`src/rtl/divf_if.sv`:
```
// Valid/ready operand and result channels of the sequential float divider.
interface divf_if #(parameter int W = 32);
  logic         in_valid;
  logic         in_ready;
  logic [W-1:0] a;
  logic [W-1:0] b;
  logic         out_valid;
  logic         out_ready;
  logic [W-1:0] s;
  logic         dz;

  modport master (output in_valid, a, b, out_ready, input in_ready, out_valid, s, dz);
  modport slave  (input in_valid, a, b, out_ready, output in_ready, out_valid, s, dz);
endinterface

```
`src/rtl/divf_seq.sv`:
```
// Multi-cycle single-precision divider: bit-serial restoring mantissa division,
// truncating normalization, result held until the consumer takes it.
module divf_seq #(
  parameter int EXP_W = 8,
  parameter int MAN_W = 23,
  parameter int BIAS  = 127
) (
  input  logic   clk,
  input  logic   rst_n,
  divf_if.slave  bus
);
  localparam int W  = 1 + EXP_W + MAN_W;
  localparam int QW = MAN_W + 2;          // quotient bits, one integer bit
  localparam int RW = MAN_W + 3;          // remainder, room for the left shift
  localparam int CW = $clog2(QW);
  localparam logic [EXP_W-1:0] BIAS_E = EXP_W'(BIAS);
  localparam logic [CW-1:0]    K_LAST = CW'(QW - 1);

  localparam logic [1:0] IDLE = 2'd0;
  localparam logic [1:0] DIV  = 2'd1;
  localparam logic [1:0] NORM = 2'd2;
  localparam logic [1:0] DONE = 2'd3;

  logic [1:0]       state;
  logic             sign;
  logic [EXP_W-1:0] sexp;
  logic [MAN_W:0]   bm;
  logic [RW-1:0]    rem;
  logic [QW-1:0]    q;
  logic [CW-1:0]    k;
  logic [W-1:0]     s_r;
  logic             dz_r;

  logic [EXP_W-1:0] a_exp, b_exp, sexp_n, exp_n;
  logic [RW-1:0]    bx, rem_n;
  logic [MAN_W-1:0] mant_n;
  logic             sign_n, ge, accept;

  assign accept = (state == IDLE) && bus.in_valid;
  assign sign_n = bus.a[W-1] ^ bus.b[W-1];
  assign a_exp  = bus.a[W-2:MAN_W];
  assign b_exp  = bus.b[W-2:MAN_W];
  assign sexp_n = a_exp - b_exp + BIAS_E;

  assign bx     = {2'b00, bm};
  assign ge     = (rem >= bx);
  assign rem_n  = ge ? (rem - bx) : rem;

  // Quotient lies in [0.5, 2): a clear integer bit costs one exponent step.
  assign mant_n = q[QW-1] ? q[QW-2:1] : q[QW-3:0];
  assign exp_n  = q[QW-1] ? sexp : (sexp - EXP_W'(1));

  always_ff @(posedge clk or negedge rst_n) begin
    if (!rst_n) begin
      state <= IDLE;
      sign  <= 1'b0;
      sexp  <= '0;
      bm    <= '0;
      rem   <= '0;
      q     <= '0;
      k     <= '0;
      s_r   <= '0;
      dz_r  <= 1'b0;
    end else begin
      case (state)
        IDLE: if (accept) begin
          sign <= sign_n;
          sexp <= sexp_n;
          bm   <= {1'b1, bus.b[MAN_W-1:0]};
          rem  <= {2'b00, 1'b1, bus.a[MAN_W-1:0]};
          q    <= '0;
          k    <= '0;
          if (bus.b[W-2:0] == '0) begin
            s_r   <= {sign_n, {EXP_W{1'b1}}, {MAN_W{1'b0}}};
            dz_r  <= 1'b1;
            state <= DONE;
          end else if (bus.a[W-2:0] == '0) begin
            s_r   <= {sign_n, {(W-1){1'b0}}};
            dz_r  <= 1'b0;
            state <= DONE;
          end else begin
            state <= DIV;
          end
        end
        DIV: begin
          q   <= {q[QW-2:0], ge};
          rem <= {rem_n[RW-2:0], 1'b0};
          k   <= k + CW'(1);
          if (k == K_LAST) state <= NORM;
        end
        NORM: begin
          s_r   <= {sign, exp_n, mant_n};
          dz_r  <= 1'b0;
          state <= DONE;
        end
        default: if (bus.out_ready) state <= IDLE;
      endcase
    end
  end

  assign bus.in_ready  = (state == IDLE);
  assign bus.out_valid = (state == DONE);
  assign bus.s         = s_r;
  assign bus.dz        = dz_r;
endmodule

```
`src/flat_wrapper.sv`:
```
// flat-port wrapper written by rule: the top's interface ports become plain ports
module divf_seq_flat 
#(
  parameter int EXP_W = 8,
  parameter int MAN_W = 23,
  parameter int BIAS  = 127
)
  (clk, rst_n, bus_in_valid, bus_a, bus_b, bus_out_ready, bus_in_ready, bus_out_valid, bus_s, bus_dz);
  divf_if bus_i ();
  input  logic clk;
  input  logic rst_n;
  input wire logic [$bits(bus_i.in_valid)-1:0] bus_in_valid;
  input wire logic [$bits(bus_i.a)-1:0] bus_a;
  input wire logic [$bits(bus_i.b)-1:0] bus_b;
  input wire logic [$bits(bus_i.out_ready)-1:0] bus_out_ready;
  output wire logic [$bits(bus_i.in_ready)-1:0] bus_in_ready;
  output wire logic [$bits(bus_i.out_valid)-1:0] bus_out_valid;
  output wire logic [$bits(bus_i.s)-1:0] bus_s;
  output wire logic [$bits(bus_i.dz)-1:0] bus_dz;
  assign bus_i.in_valid = bus_in_valid;
  assign bus_i.a = bus_a;
  assign bus_i.b = bus_b;
  assign bus_i.out_ready = bus_out_ready;
  assign bus_in_ready = bus_i.in_ready;
  assign bus_out_valid = bus_i.out_valid;
  assign bus_s = bus_i.s;
  assign bus_dz = bus_i.dz;
  divf_seq #(.EXP_W(EXP_W), .MAN_W(MAN_W), .BIAS(BIAS)) u_core (.clk(clk), .rst_n(rst_n), .bus(bus_i));
endmodule
```
`config.mk`:
```
export PLATFORM = ihp-sg13g2
export DESIGN_NAME = divf_seq_flat
export DESIGN_NICKNAME = d
export VERILOG_FILES = /design/src/rtl/divf_if.sv /design/src/rtl/divf_seq.sv /design/src/flat_wrapper.sv
export SDC_FILE = /design/constraint.sdc
export NUM_CORES = 1
export LEC_CHECK = 0
export ABC_CLOCK_PERIOD_IN_PS = 4900
export BUFFER_PORTS_ARGS = -buffer_cell sg13g2_buf_2
export CAP_MARGIN = 30
export CORE_ASPECT_RATIO = 1.25
export CORE_UTILIZATION = 63
export CTS_CLUSTER_DIAMETER = 50
export DETAILED_ROUTE_END_ITERATION = 8
export PLACE_DENSITY = 0.87
export SLEW_MARGIN = 20
export SYNTH_ARGS = -nofsm -noshare
export SYNTH_HDL_FRONTEND = slang
export SYNTH_SLANG_ARGS = --single-unit
```
`constraint.sdc`:
```
create_clock -name clk -period 4.9 [get_ports clk]
set_input_delay 0.49 -clock clk [delete_from_list [all_inputs] [get_ports clk]]
set_output_delay 0.49 -clock clk [all_outputs]
set_load 0.01 [all_outputs]
```
-- Word-level counts from Yosys, hierarchy flattened
Index checks and enable logic that the tools add are counted.
- $add $sub $neg: 5
- bitwise gates (word level): 1
- magnitude comparators: 1
- eq/ne operators: 7
- reduce and logical (&&, ||, !) cells: 11
- muxes and demuxes: 23
- operators with widths (cell ; number):
    2-to-1 mux 32 bit ; 3
    one-hot mux 32 bit (2 select lines) ; 1
    zero test 31 bit ; 2
    one-hot mux 26 bit (2 select lines) ; 1
    2-to-1 mux 25 bit ; 2
    one-hot mux 25 bit (2 select lines) ; 1
    greater-or-equal comparator 26 x 24 -> 1 bit ; 1
    2-to-1 mux 26 bit ; 1
    subtractor 25 x 24 -> 25 bit ; 1
    2-to-1 mux 23 bit ; 1
    2-to-1 mux 2 bit ; 5
    one-hot mux 5 bit (2 select lines) ; 1
    adder 8 x 7 -> 8 bit (second input constant) ; 1
    2-to-1 mux 8 bit ; 1
    subtractor 8 x 1 -> 8 bit (second input constant) ; 1
    subtractor 8 bit ; 1
    one-hot mux 2 bit (3 select lines) ; 1
    AND reduction 3 bit ; 2
    adder 5 x 1 -> 5 bit (second input constant) ; 1
    == test 5 bit (second input constant) ; 1
    2-to-1 mux 5 bit ; 1
    == test 2 bit (second input constant) ; 2
    inequality test 2 x 1 -> 1 bit (second input constant) ; 2
    AND reduction 2 bit ; 2
    other kinds (9) ; 12
- word-level logic and storage cells: 57
- output and inout port bits: 35
- bits of input ports: 68
- register bits: 124

-- Longest topological paths before layout
Gate-level depths: netlist of run 1.
- word-level depth: 5
- mapped depth: 15
- depth with buffers taken out: 11

-- Worst setup path before layout of run 1
Ideal clock, no wire load.
- kind: register -> register
- from: reg u_core.rem[7]
- to: reg u_core.rem[1]
- library setup time: 0.138 ns
- slack: 2.977 ns
- clock period less this slack: 1.923 ns
- stages on the path, launching flop included: 16
- data arrival time: 1.785 ns
- path buffers: 4
- data required time: 4.762 ns
- cell sequence: dfrbpq_1 -> buf_8 -> nand2b_1 -> nand4_1 -> or4_1 -> a21o_1 -> buf_4 -> a21o_1 -> a221oi_1 -> o21ai_1 -> and2_2 -> buf_16 -> buf_16 -> nor2b_2 -> xnor2_1 -> a221oi_1
- cells in the longest elaborated chain, start to end: 3
- ends and longest elaborated chain (what ; RTL line ; RTL):
    start, declared ; divf_seq.sv:28 ; logic [RW-1:0] rem;
    start signal, assigned ; divf_seq.sv:70 ; rem <= {2'b00, 1'b1, bus.a[MAN_W-1:0]};
    start signal, assigned ; divf_seq.sv:87 ; rem <= {rem_n[RW-2:0], 1'b0};
    greater-or-equal comparator 26 x 24 -> 1 bit ; divf_seq.sv:46 ; assign ge = (rem >= bx);
    2-to-1 mux 25 bit ; divf_seq.sv:47 ; assign rem_n = ge ? (rem - bx) : rem;
    one-hot mux 26 bit (2 select lines) ; divf_seq.sv:65 ; case (state)
Every way passes these cells.
A chain may end at the register's enable or synchronous reset.

-- Worst setup path in the final report of run 1
- from: reg u_core.bm[4]
- to: reg u_core.rem[4]
- cells in the longest elaborated chain, start to end: 3
- ends and longest elaborated chain (what ; RTL line ; RTL):
    start, declared ; divf_seq.sv:27 ; logic [MAN_W:0] bm;
    start signal, assigned ; divf_seq.sv:69 ; bm <= {1'b1, bus.b[MAN_W-1:0]};
    greater-or-equal comparator 26 x 24 -> 1 bit ; divf_seq.sv:46 ;
    2-to-1 mux 25 bit ; divf_seq.sv:47 ;
    one-hot mux 26 bit (2 select lines) ; divf_seq.sv:65 ;
Every way passes these cells.

==> results of run 1 <==
## cells in the final DEF (no fill, tap or decap), types with 2 or more instances in the layout
cell type,synthesis,final
a21o_1,18,18
a21oi_1,69,69
a221oi_1,28,28
a22oi_1,36,36
and2_1,6,6
and3_1,2,2
buf_1,42,71
buf_16,3,16
buf_2,11,102
buf_8,1,33
dfrbpq_1,124,124
inv_1,77,81
mux2_1,20,20
nand2_1,53,53
nand2b_1,31,31
nand3_1,9,9
nand4_1,11,11
nor2_1,48,48
nor2_2,15,15
nor2b_1,49,49
nor2b_2,2,2
nor3_1,30,30
nor4_1,18,18
o21ai_1,85,85
or2_1,5,5
or3_1,2,2
or4_1,4,4
xnor2_1,48,48
xor2_1,18,18
## routing by layer
metal,global-route usage,vias to the layer above,wire length (um)
Metal5,0,-,12
Metal4,0.00616,3,1970
Metal3,0.165,345,11700
Metal2,0.322,3220,15100
Metal1,-,3436,-
## layout make-up
cell class                      count  area (um2)
Clock inverter                      4        21.8
Fill cell                         874        4930
Multi-Input combinational cell    611        6330
Timing Repair Buffer              173        1440
Inverter                           78         426
Clock buffer                       49        1500
Sequential cell                   124        6070
## critical path, cell delays in order, from the launching register on
cell and delay (ns):
dfrbpq_1 0.23, nand2b_1 0.17, a221oi_1 0.10, or4_1 0.23, a22oi_1 0.19, a21o_1 0.20
a221oi_1 0.16, o21ai_1 0.12, and2_2 0.19, buf_1 0.22, buf_1 0.23, buf_1 0.27
nor2_1 0.10, xnor2_1 0.11, a221oi_1 0.14
## kinds of logic after synthesis
family	share of synthesized area
flip-flops	0.451
AND/OR/NAND/NOR	0.191
XOR/XNOR	0.0711
AO/OA/AOI/OAI	0.181
multiplexers	0.0269
buffers and inverters	0.0799
## registers in the layout, summed over array words and instances, names as in the netlist
name,count
u_core.bus.s,32
u_core.rem,26
u_core.q,25
u_core.bm,24
u_core.sexp,8
u_core.k,5
u_core.state,2
u_core.bus.dz,1
u_core.sign,1
## how the worst max path moves through the flow
stage,startpoint,to
6_report,u_core.bm[4],u_core.rem[4]
5_1_grt,u_core.bm[4],u_core.rem[4]
4_1_cts,u_core.bm[4],u_core.rem[4]
3_5_place_dp,u_core.bm[4],u_core.rem[4]
3_3_place_gp,u_core.bm[4],u_core.rem[4]
2_1_floorplan,u_core.rem[7],u_core.rem[1]
## cell usage after synthesis, types with 11 or more instances
cell	instances	area, um2
a21o_1	18	229
a21oi_1	69	626
a221oi_1	28	406
a22oi_1	36	391
buf_1	42	305
buf_2	11	99.8
dfrbpq_1	124	6070
inv_1	77	419
mux2_1	20	363
nand2_1	53	385
nand2b_1	31	281
nand4_1	11	120
nor2_1	48	348
nor2_2	15	163
nor2b_1	49	445
nor3_1	30	272
nor4_1	18	196
o21ai_1	85	771
xnor2_1	48	697
xor2_1	18	261
## power by group through the flow
stage / Clock, mW / Sequential, mW / Combinational (mW)
floorplan: 0 / 2.09 / 1.71
global placement: 0 / 2.18 / 1.90
detailed placement: 0 / 2.20 / 1.95
CTS: 1.36 / 2.20 / 2.00
global route: 1.42 / 2.24 / 2.22
finish: 1.36 / 2.20 / 2.04
==> metrics, run 1 <==
Crit Reg-Reg Startpoint u_core.bm[4]; commonest register cell after synthesis dfrbpq_1; diodes inserted 0; Die Wd 166 um; Req. time, crit path 5.12 ns; first-pass GRT wire length 45000 um; Max-Cap Viols 0; Final Non-Filler Cells 1039; largest net degree at the start of global routing 17; end of the worst hold path u_core.bus.s[12]; Worst Min Path Start u_core.bus.s[12]; CTS tree built; Initial Util 0.651; pwr dens 355 mW/mm2; Reg2Reg Depth 14; number of global-route vias before repair 6760; share of the yosys chip area belonging to registers 0.451; Final HPWL DP 20700 um; P&R area growth vs syn 17.2%; Worst-Margin Slew 0.443 ns; status finished with violations; NumNets Final 1105; Yosys cell types 35; top-level port count 103; Mapped Cells 876; setup TNS 0 ns; crit path DAT 3.02 ns; Final Skew 0.0143 ns; pins over their fanout limit 1; die height 199 um; TritonCTS buffer count 49; Final Slew Violations 0; post-route minimum period 2.80 ns; Buffers on Ports 102; share of cells above drive strength 1 0.166; dpl cells 986; fin worst setup slack 2.10 ns; WS Path Type flip-flop to flip-flop; Well-Tap Cells 0; failing checks max-fanout violations; worst hold path type flip-flop to flip-flop; H-tree depth 5; Root Buffer buf_8; pre-CTS setup slack 2.19 ns; Hold Path Depth 2; Vias 7004; Ys Warns 1; setup violators final 0; Detailed Route WL 28900 um; Setup crit start kind flip-flop; Avg WL per Cell 27.8 um; GRT Residual Overflow 0; slew margin rel. 0.823; CTS hold repair buffers 0; RePlAce Congestion 0.524; Post-CTS Setup Inserts 0; ANT nets after route 0; final core utilization 0.762; Hold WS 0.281 ns; initial antenna violation count 0; reg2reg setup slack 2.10 ns; CTS Buffer Depth 3; Period Utilization, post-route 0.572; gr usage total 0.118; total power 5.60 mW; Syn Nets 944; switching portion of total power 0.328; Max VDD drop 0.00484 V; clk sinks 124; Max Clk Rate 0.357 GHz; drt via density 6.74; Comb power frac 0.364; Psw 1.84 mW; sequential fraction of design power 0.393; Core Region 0.0207 mm2; CP Capture Type flip-flop; FP Rows 42; DRC viols 0; Syn Std Cell Area 0.0135 mm2; Finished Cell Area 0.0158 mm2; RSZ-0062 raised after global routing false; Area after DPL 0.0143 mm2; Mean Syn Cell Area 15.4 um2; clock network power share 0.243; Gates resized, CTS repair 0; die area 0.0329 mm2; insertion delay to the later sink of the worst-skew pair 0.37 ns; reg2reg end u_core.rem[4]; P_int 3.77 mW; Yosys reg bits 124; Fin. Hold Viols 0; Leakage Power 427 nW; clk slew on worst S/H paths 0.02 ns; Crit Path Max Fanout 8; Detailed Routing Iterations Pass 1 5; DRT iter0 DRCs 450
Power figures use the tool's default switching activity.
==> inputs of run 2 (changes only) <==
--- a/config.mk
+++ b/config.mk
@@ -5,14 +5,15 @@
 export SDC_FILE = /design/constraint.sdc
 export NUM_CORES = 1
 export LEC_CHECK = 0
-export ABC_CLOCK_PERIOD_IN_PS = 4900
+export ABC_AREA = 1
+export ABC_CLOCK_PERIOD_IN_PS = 2900
 export BUFFER_PORTS_ARGS = -buffer_cell sg13g2_buf_2
 export CAP_MARGIN = 30
 export CORE_ASPECT_RATIO = 1.25
-export CORE_UTILIZATION = 63
+export CORE_UTILIZATION = 58
 export CTS_CLUSTER_DIAMETER = 50
 export DETAILED_ROUTE_END_ITERATION = 8
-export PLACE_DENSITY = 0.87
+export PLACE_DENSITY = 0.81
 export SLEW_MARGIN = 20
 export SYNTH_ARGS = -nofsm -noshare
 export SYNTH_HDL_FRONTEND = slang
==> constraint.sdc (replaced) <==
create_clock -name clk -period 2.9 [get_ports clk]
set_input_delay 0.29 -clock clk [delete_from_list [all_inputs] [get_ports clk]]
set_output_delay 0.29 -clock clk [all_outputs]
set_load 0.01 [all_outputs]
==> metrics, run 2 <==
pwr dens 556 mW/mm2 (+57%); Area after DPL 0.0139 mm2 (-2.5%); DRT Metal2 WL 13800 um (-8.9%); Buffers on Ports 102 (unchanged); commonest non-fill, non-tap cells in the layout 164 x nand2_1, 124 x dfrbpq_1, 119 x inv_1; Detailed Routing Iterations Pass 1 5 (unchanged); failing checks max-fanout violations; share of cells above drive strength 1 0.162 (-0.00341); Period Utilization, post-route 0.892 (+0.320); drt via density 5.85 (-13%); Core Region 0.0216 mm2 (+4.3%); highest metal used Metal4; sequential fraction of design power 0.401 (+0.008); diodes inserted 0 (unchanged); dpl cells 1051 (+6.6%); CTS Buffer Depth 3 (unchanged); Setup crit start kind flip-flop; Avg WL per Cell 22.3 um (-20%); H-tree depth 5 (unchanged); top post-synthesis cells by area dfrbpq_1 47%, nand2_1 9.2%, o21ai_1 7.3%, a21oi_1 6.8%, inv_1 4.8%; total power 8.59 mW (+53%); CP max stage delay 0.20 ns (-0.07 ns); GRT Residual Overflow 0 (unchanged); CP Buf/Inv Count 3 (unchanged); Mapped Cells 920 (+5.0%); RePlAce Congestion 0.536 (+2.2%); pre-CTS setup slack 0.372 ns (-1.81 ns); Syn Nets 988 (+4.7%); Ys Warns 1 (unchanged); Final HPWL DP 18900 um (-8.7%); slowest library cell on the worst path dfrbpq_1; Well-Tap Cells 0 (unchanged); Vias 6455 (-7.8%); first-pass GRT wire length 40300 um (-10%); largest net degree at the start of global routing 17 (unchanged); Max-Cap Viols 0 (unchanged); Mean Syn Cell Area 14.0 um2 (-8.9%); setup TNS 0 ns (unchanged); CTS hold repair buffers 0 (unchanged); initial antenna violation count 0 (unchanged); commonest register cell after synthesis dfrbpq_1; Synth top area share 0.471 (+0.0201); worst hold path type input pin to flip-flop; WS Path Type flip-flop to flip-flop; P&R area growth vs syn 19.7%; DRC viols 0 (unchanged); ANT nets after route 0 (unchanged); Worst-Margin Slew 0.367 ns (-0.0759 ns); clock network power share 0.265 (+0.022); Finished Cell Area 0.0154 mm2 (-2.3%); Die Wd 168 um (+1.6%); gr usage total 0.101 (-0.0171); pins over their fanout limit 1 (unchanged); commonest non-fill, non-tap cell in the layout nand2_1; Final Slew Violations 0 (unchanged); top-count cell post-synth nand2_1; Yosys reg bits 124 (unchanged); FP Rows 43 (+2.4%); Top Family by Delay on Critical Path simple AND/OR/NAND/NOR gates; post-route minimum period 2.59 ns (-0.216 ns); Synth area leader dfrbpq_1; top-level port count 103 (unchanged); Gates resized, CTS repair 0 (unchanged); Yosys cell types 30 (-14%); Root Buffer buf_8; setup violators final 0 (unchanged); Crit Path Max Fanout 8 (unchanged); Final Non-Filler Cells 1104 (+6.3%); reg2reg setup slack 0.31 ns (-1.78 ns); CP Capture Type flip-flop; DRT iter0 DRCs 422 (-6.2%); P_int 5.92 mW (+57%); DR WL Metal3 9680 um (-18%); slew margin rel. 0.854 (+0.0303); Max VDD drop 0.00882 V (+82%); Detailed Route WL 24600 um (-15%); insertion delay to the later sink of the worst-skew pair 0.37 ns (about the same); filler instances 1013 (+16%); Post-CTS Setup Inserts 0 (unchanged); Initial Util 0.597 (-0.0533); Metal4 WL 1110 um (-44%); Leakage Power 493 nW (+15%); clk sinks 124 (unchanged); NumNets Final 1170 (+5.9%); Req. time, crit path 3.14 ns (-1.98 ns); RSZ-0062 raised after global routing false; Psw 2.67 mW (+45%); status finished with violations; final core utilization 0.715 (-0.0476); Final Skew 0.0173 ns (+0.00307 ns); switching portion of total power 0.311 (-0.0170); die area 0.0340 mm2 (+3.2%); number of global-route vias before repair 6446 (-4.6%); share of the yosys chip area belonging to registers 0.471 (+0.0201); clk slew on worst S/H paths 0.02 ns (about the same); crit path DAT 2.83 ns (-0.19 ns); Hold WS 0.0934 ns (-0.188 ns); Commonest cells post-synth 164 x nand2_1, 124 x dfrbpq_1, 115 x inv_1, 104 x o21ai_1, 97 x a21oi_1; Syn Std Cell Area 0.0129 mm2 (-4.3%); max reg flops 32 (unchanged); Comb power frac 0.334 (-0.030); CTS tree built; Fin. Hold Viols 0 (unchanged); CP dominant cell by count nand2_2; Max Clk Rate 0.387 GHz (+8.3%); fin worst setup slack 0.313 ns (-1.78 ns); die height 202 um (+1.6%); TritonCTS buffer count 49 (unchanged)
[run 2: cell types whose count changed after synthesis, moves of 14 or more]
cell,delta
a21oi_1,+28
nor2_1,+35
nor2b_1,-32
nand2b_1,-14
nand2_1,+111
inv_1,+38
a22oi_1,-33
a221oi_1,-28
nand3_1,+38
xnor2_1,-16
nor3_1,-25
a21o_1,-17
o21ai_1,+19
nand2_2,+20
[run 2: routing by layer]
metal / global-route usage / vias up
Metal5: 0 / -
Metal4: 0.00249 / 0
Metal3: 0.143 / 180
Metal2: 0.272 / 2829
Metal1: - / 3446
[run 2: path summary, 6_finish.rpt]
kind / from / end / cells past startpoint
min: bus_b[3] / u_core.bm[3] / 3
max in group asynchronous: rst_n / u_core.k[4] / 4
min in group asynchronous: rst_n / u_core.sexp[4] / 1
max reg2reg: u_core.bm[0] / u_core.rem[13] / 30
max: u_core.bm[0] / u_core.rem[13] / 30
min reg2reg: u_core.q[16] / u_core.q[16] / 2
[run 2: cell type report]
class,count,area (um2),area share
Sequential cell,124,6070,0.393
Multi-Input combinational cell,637,5750,0.373
Clock inverter,4,21.8,0.00141
Timing Repair Buffer,172,1440,0.0929
Clock buffer,49,1500,0.0974
Inverter,118,655,0.0424
[run 2: power groups by stage]
stage | Combinational, mW | Clock [mW] | Sequential (mW)
2_1_floorplan | 2.31 | 0 | 3.38
3_3_place_gp | 2.76 | 0 | 3.45
3_5_place_dp | 2.81 | 0 | 3.46
4_1_cts | 2.84 | 2.29 | 3.45
5_1_grt | 3.24 | 2.39 | 3.50
6_report | 2.87 | 2.27 | 3.45
[run 2: logic make-up (layout without fill, tap and decap cells)]
| group | Yosys count | count (layout) | share of synthesized area |
|---|---|---|---|
| DFF | 124 | 124 | 0.471 |
| AOI/OAI and AO/OA | 205 | 205 | 0.145 |
| xor gates and xnor gates | 40 | 40 | 0.0450 |
| buffers and inverters | 159 | 343 | 0.0836 |
| muxes | 12 | 12 | 0.0169 |
| and+or+nand+nor | 380 | 380 | 0.239 |
[run 2: worst min-delay path: stages]
cell	delay [ns]
buf_2	0.06
nand2_1	0.04
o21ai_1	0.04
==> inputs of run 3 (changes only) <==
--- a/config.mk
+++ b/config.mk
@@ -6,14 +6,15 @@
 export NUM_CORES = 1
 export LEC_CHECK = 0
 export ABC_AREA = 1
-export ABC_CLOCK_PERIOD_IN_PS = 2900
+export ABC_CLOCK_PERIOD_IN_PS = 2350
 export BUFFER_PORTS_ARGS = -buffer_cell sg13g2_buf_2
 export CAP_MARGIN = 30
 export CORE_ASPECT_RATIO = 1.25
-export CORE_UTILIZATION = 58
+export CORE_UTILIZATION = 53
 export CTS_CLUSTER_DIAMETER = 50
+export CTS_CLUSTER_SIZE = 5
 export DETAILED_ROUTE_END_ITERATION = 8
-export PLACE_DENSITY = 0.81
+export PLACE_DENSITY = 0.78
 export SLEW_MARGIN = 20
 export SYNTH_ARGS = -nofsm -noshare
 export SYNTH_HDL_FRONTEND = slang
==> constraint.sdc (replaced) <==
create_clock -name clk -period 2.35 [get_ports clk]
set_input_delay 0.235 -clock clk [delete_from_list [all_inputs] [get_ports clk]]
set_output_delay 0.235 -clock clk [all_outputs]
set_load 0.01 [all_outputs]
==> metrics, run 3 (synthesized netlist as in run 2, its figures left out) <==
commonest non-fill, non-tap cells in the layout 158 x nand2_1, 121 x dfrbpq_1, 119 x inv_1; commonest non-fill, non-tap cell in the layout nand2_1; Final Skew 0.00778 ns (-0.00957 ns); Finished Cell Area 0.0159 mm2 (+3.1%); status finished with violations; setup violators final 11 (+11); RePlAce Congestion 0.548 (+2.3%); share of cells above drive strength 1 0.191 (+0.0285); Req. time, crit path 2.59 ns (-0.55 ns); clk sinks 124 (unchanged); pre-CTS setup slack -0.0638 ns (-0.436 ns); WS Path Type flip-flop to flip-flop; P&R area growth vs syn 23.4%; Buffers on Ports 102 (unchanged); reg2reg end u_core.rem[8]; max reg flops 32 (unchanged); CTS Buffer Depth 3 (unchanged); Initial Util 0.545 (-0.0521); Well-Tap Cells 0 (unchanged); Max VDD drop 0.0241 V (+170%); Detailed Route WL 26000 um (+5.6%); slew margin rel. 0.858 (+0.00416); CTS hold repair buffers 0 (unchanged); Area after DPL 0.0140 mm2 (+0.42%); H-tree depth 5 (unchanged); number of global-route vias before repair 6342 (-1.6%); Die Wd 175 um (+3.7%); RSZ-0062 raised after global routing true; NumNets Final 1194 (+2.1%); reg2reg setup slack -0.03 ns (-0.34 ns); Final Slew Violations 0 (unchanged); CP dominant cell by count nand2_2; CP max stage delay 0.19 ns (about the same); CP Buf/Inv Count 3 (unchanged); Period Utilization, post-route 1.01 (+0.120); Reg2Reg Depth 30 (unchanged); top-level port count 103 (unchanged); drt via density 5.84 (-0.16%); GRT Residual Overflow 0 (unchanged); DRT iter0 DRCs 413 (-2.1%); Root Buffer buf_8; Crit Reg-Reg Startpoint u_core.bm[0]; end of the worst hold path u_core.bm[19]; FP Rows 45 (+4.7%); pins over their fanout limit 1 (unchanged); DRC viols 0 (unchanged); Worst-Margin Slew 0.357 ns (-0.0104 ns); first-pass GRT wire length 39800 um (-1.2%); largest net degree at the start of global routing 17 (unchanged); WP depth 30 (unchanged); diodes inserted 0 (unchanged); TritonCTS buffer count 49 (unchanged); clk slew on worst S/H paths 0.02 ns (about the same); ANT nets after route 0 (unchanged); die area 0.0366 mm2 (+7.6%); initial antenna violation count 0 (unchanged); crit path DAT 2.62 ns (-0.21 ns); Fin. Hold Viols 0 (unchanged); CTS tree built; Top Family by Delay on Critical Path simple AND/OR/NAND/NOR gates; Core Region 0.0237 mm2 (+9.6%); Detailed Routing Iterations Pass 1 5 (unchanged); Crit Path Max Fanout 8 (unchanged); post-route minimum period 2.38 ns (-0.208 ns); gr usage total 0.0926 (-0.00816); Hold WS 0.0489 ns (-0.0445 ns); Leakage Power 600 nW (+22%); total power 11.3 mW (+31%); Vias 6585 (+2.0%); Hold Path Depth 3 (unchanged); worst hold path type input pin to flip-flop; Avg WL per Cell 23.0 um (+3.3%); insertion delay to the later sink of the worst-skew pair 0.36 ns (about the same); die height 209 um (+3.8%); Setup crit start kind flip-flop; pwr dens 708 mW/mm2 (+27%); fin worst setup slack -0.0291 ns (-0.342 ns); Final HPWL DP 19600 um (+3.8%); failing checks max-fanout violations, negative setup slack; critical path launch point u_core.bm[0]; filler instances 1154 (+14%); Worst Min Path Start bus_b[19]; Max-Cap Viols 0 (unchanged); CP Capture Type flip-flop; slowest library cell on the worst path dfrbpq_2; Max Clk Rate 0.420 GHz (+8.7%)
==> run 3: cell types whose count changed in the layout (fill, tap and decap cells not counted), moves of 2 or more <==
| cell | delta |
|---|---|
| buf_1 | +12 |
| buf_2 | +2 |
| nand2_1 | -6 |
| a21oi_2 | +15 |
| dfrbpq_2 | +3 |
| a21oi_1 | -15 |
| nand2_2 | +6 |
| dfrbpq_1 | -3 |
| buf_8 | +9 |
==> run 3: report_power, final <==
group / switching, mW / internal [mW]
logic: 2.42 / 1.78
registers: 0.348 / 3.92
clock network: 0.797 / 2.02
==> run 3: worst min-delay path: cells and delay by family <==
family | cells | cell delay, ns
buf+inv | 1 | 0.06
compound gates | 1 | 0.04
simple gates | 1 | 0.04
==> run 3: repair_timing <==
| action | in CTS | in global routing |
|---|---|---|
| endpoints found under the setup margin | 9 | 26 |
| gates cloned | 0 | 0 |
| endpoints found under the hold margin | 0 | 0 |
| gates resized for setup | 3 | 43 |
| pin swaps | 1 | 12 |
| setup buffers | 0 | 17 |
==> run 3: per-stage QoR <==
step                      std cells  TNS (ns)   util
after floorplan                 920         0      -
after global placement         1058         0  0.590
after detailed placement       1058    -0.230  0.590
after CTS                      1111         0  0.655
after global routing           1128     -3.63  0.672
final                          1128    -0.146  0.672
==> run 3: worst max path at each step <==
| stage | endpoint | slack, ns |
|---|---|---|
| after CTS | u_core.rem[22] | 0.006 |
| final | u_core.rem[8] | -0.03 |
| after global routing | u_core.rem[8] | -0.18 |
| after global placement | u_core.rem[4] | 0.09 |
| after detailed placement | u_core.rem[9] | -0.06 |
| after floorplan | u_core.rem[1] | 0.32 |
==> run 3: final cells by class <==
| class | count | area, um2 | area share |
|---|---|---|---|
| Inverter | 118 | 662 | 0.0416 |
| Timing Repair Buffer | 196 | 1800 | 0.113 |
| Clock inverter | 4 | 21.8 | 0.00137 |
| Sequential cell | 124 | 6080 | 0.382 |
| Multi-Input combinational cell | 637 | 5860 | 0.368 |
| Clock buffer | 49 | 1500 | 0.0945 |
==> run 3: layer usage <==
layer / wire length, um / global-route usage / part of all wire
Metal5: 0 / 0 / 0
Metal4: 900 / 0 / 0.035
Metal2: 14700 / 0.251 / 0.56
Metal3: 10400 / 0.132 / 0.40
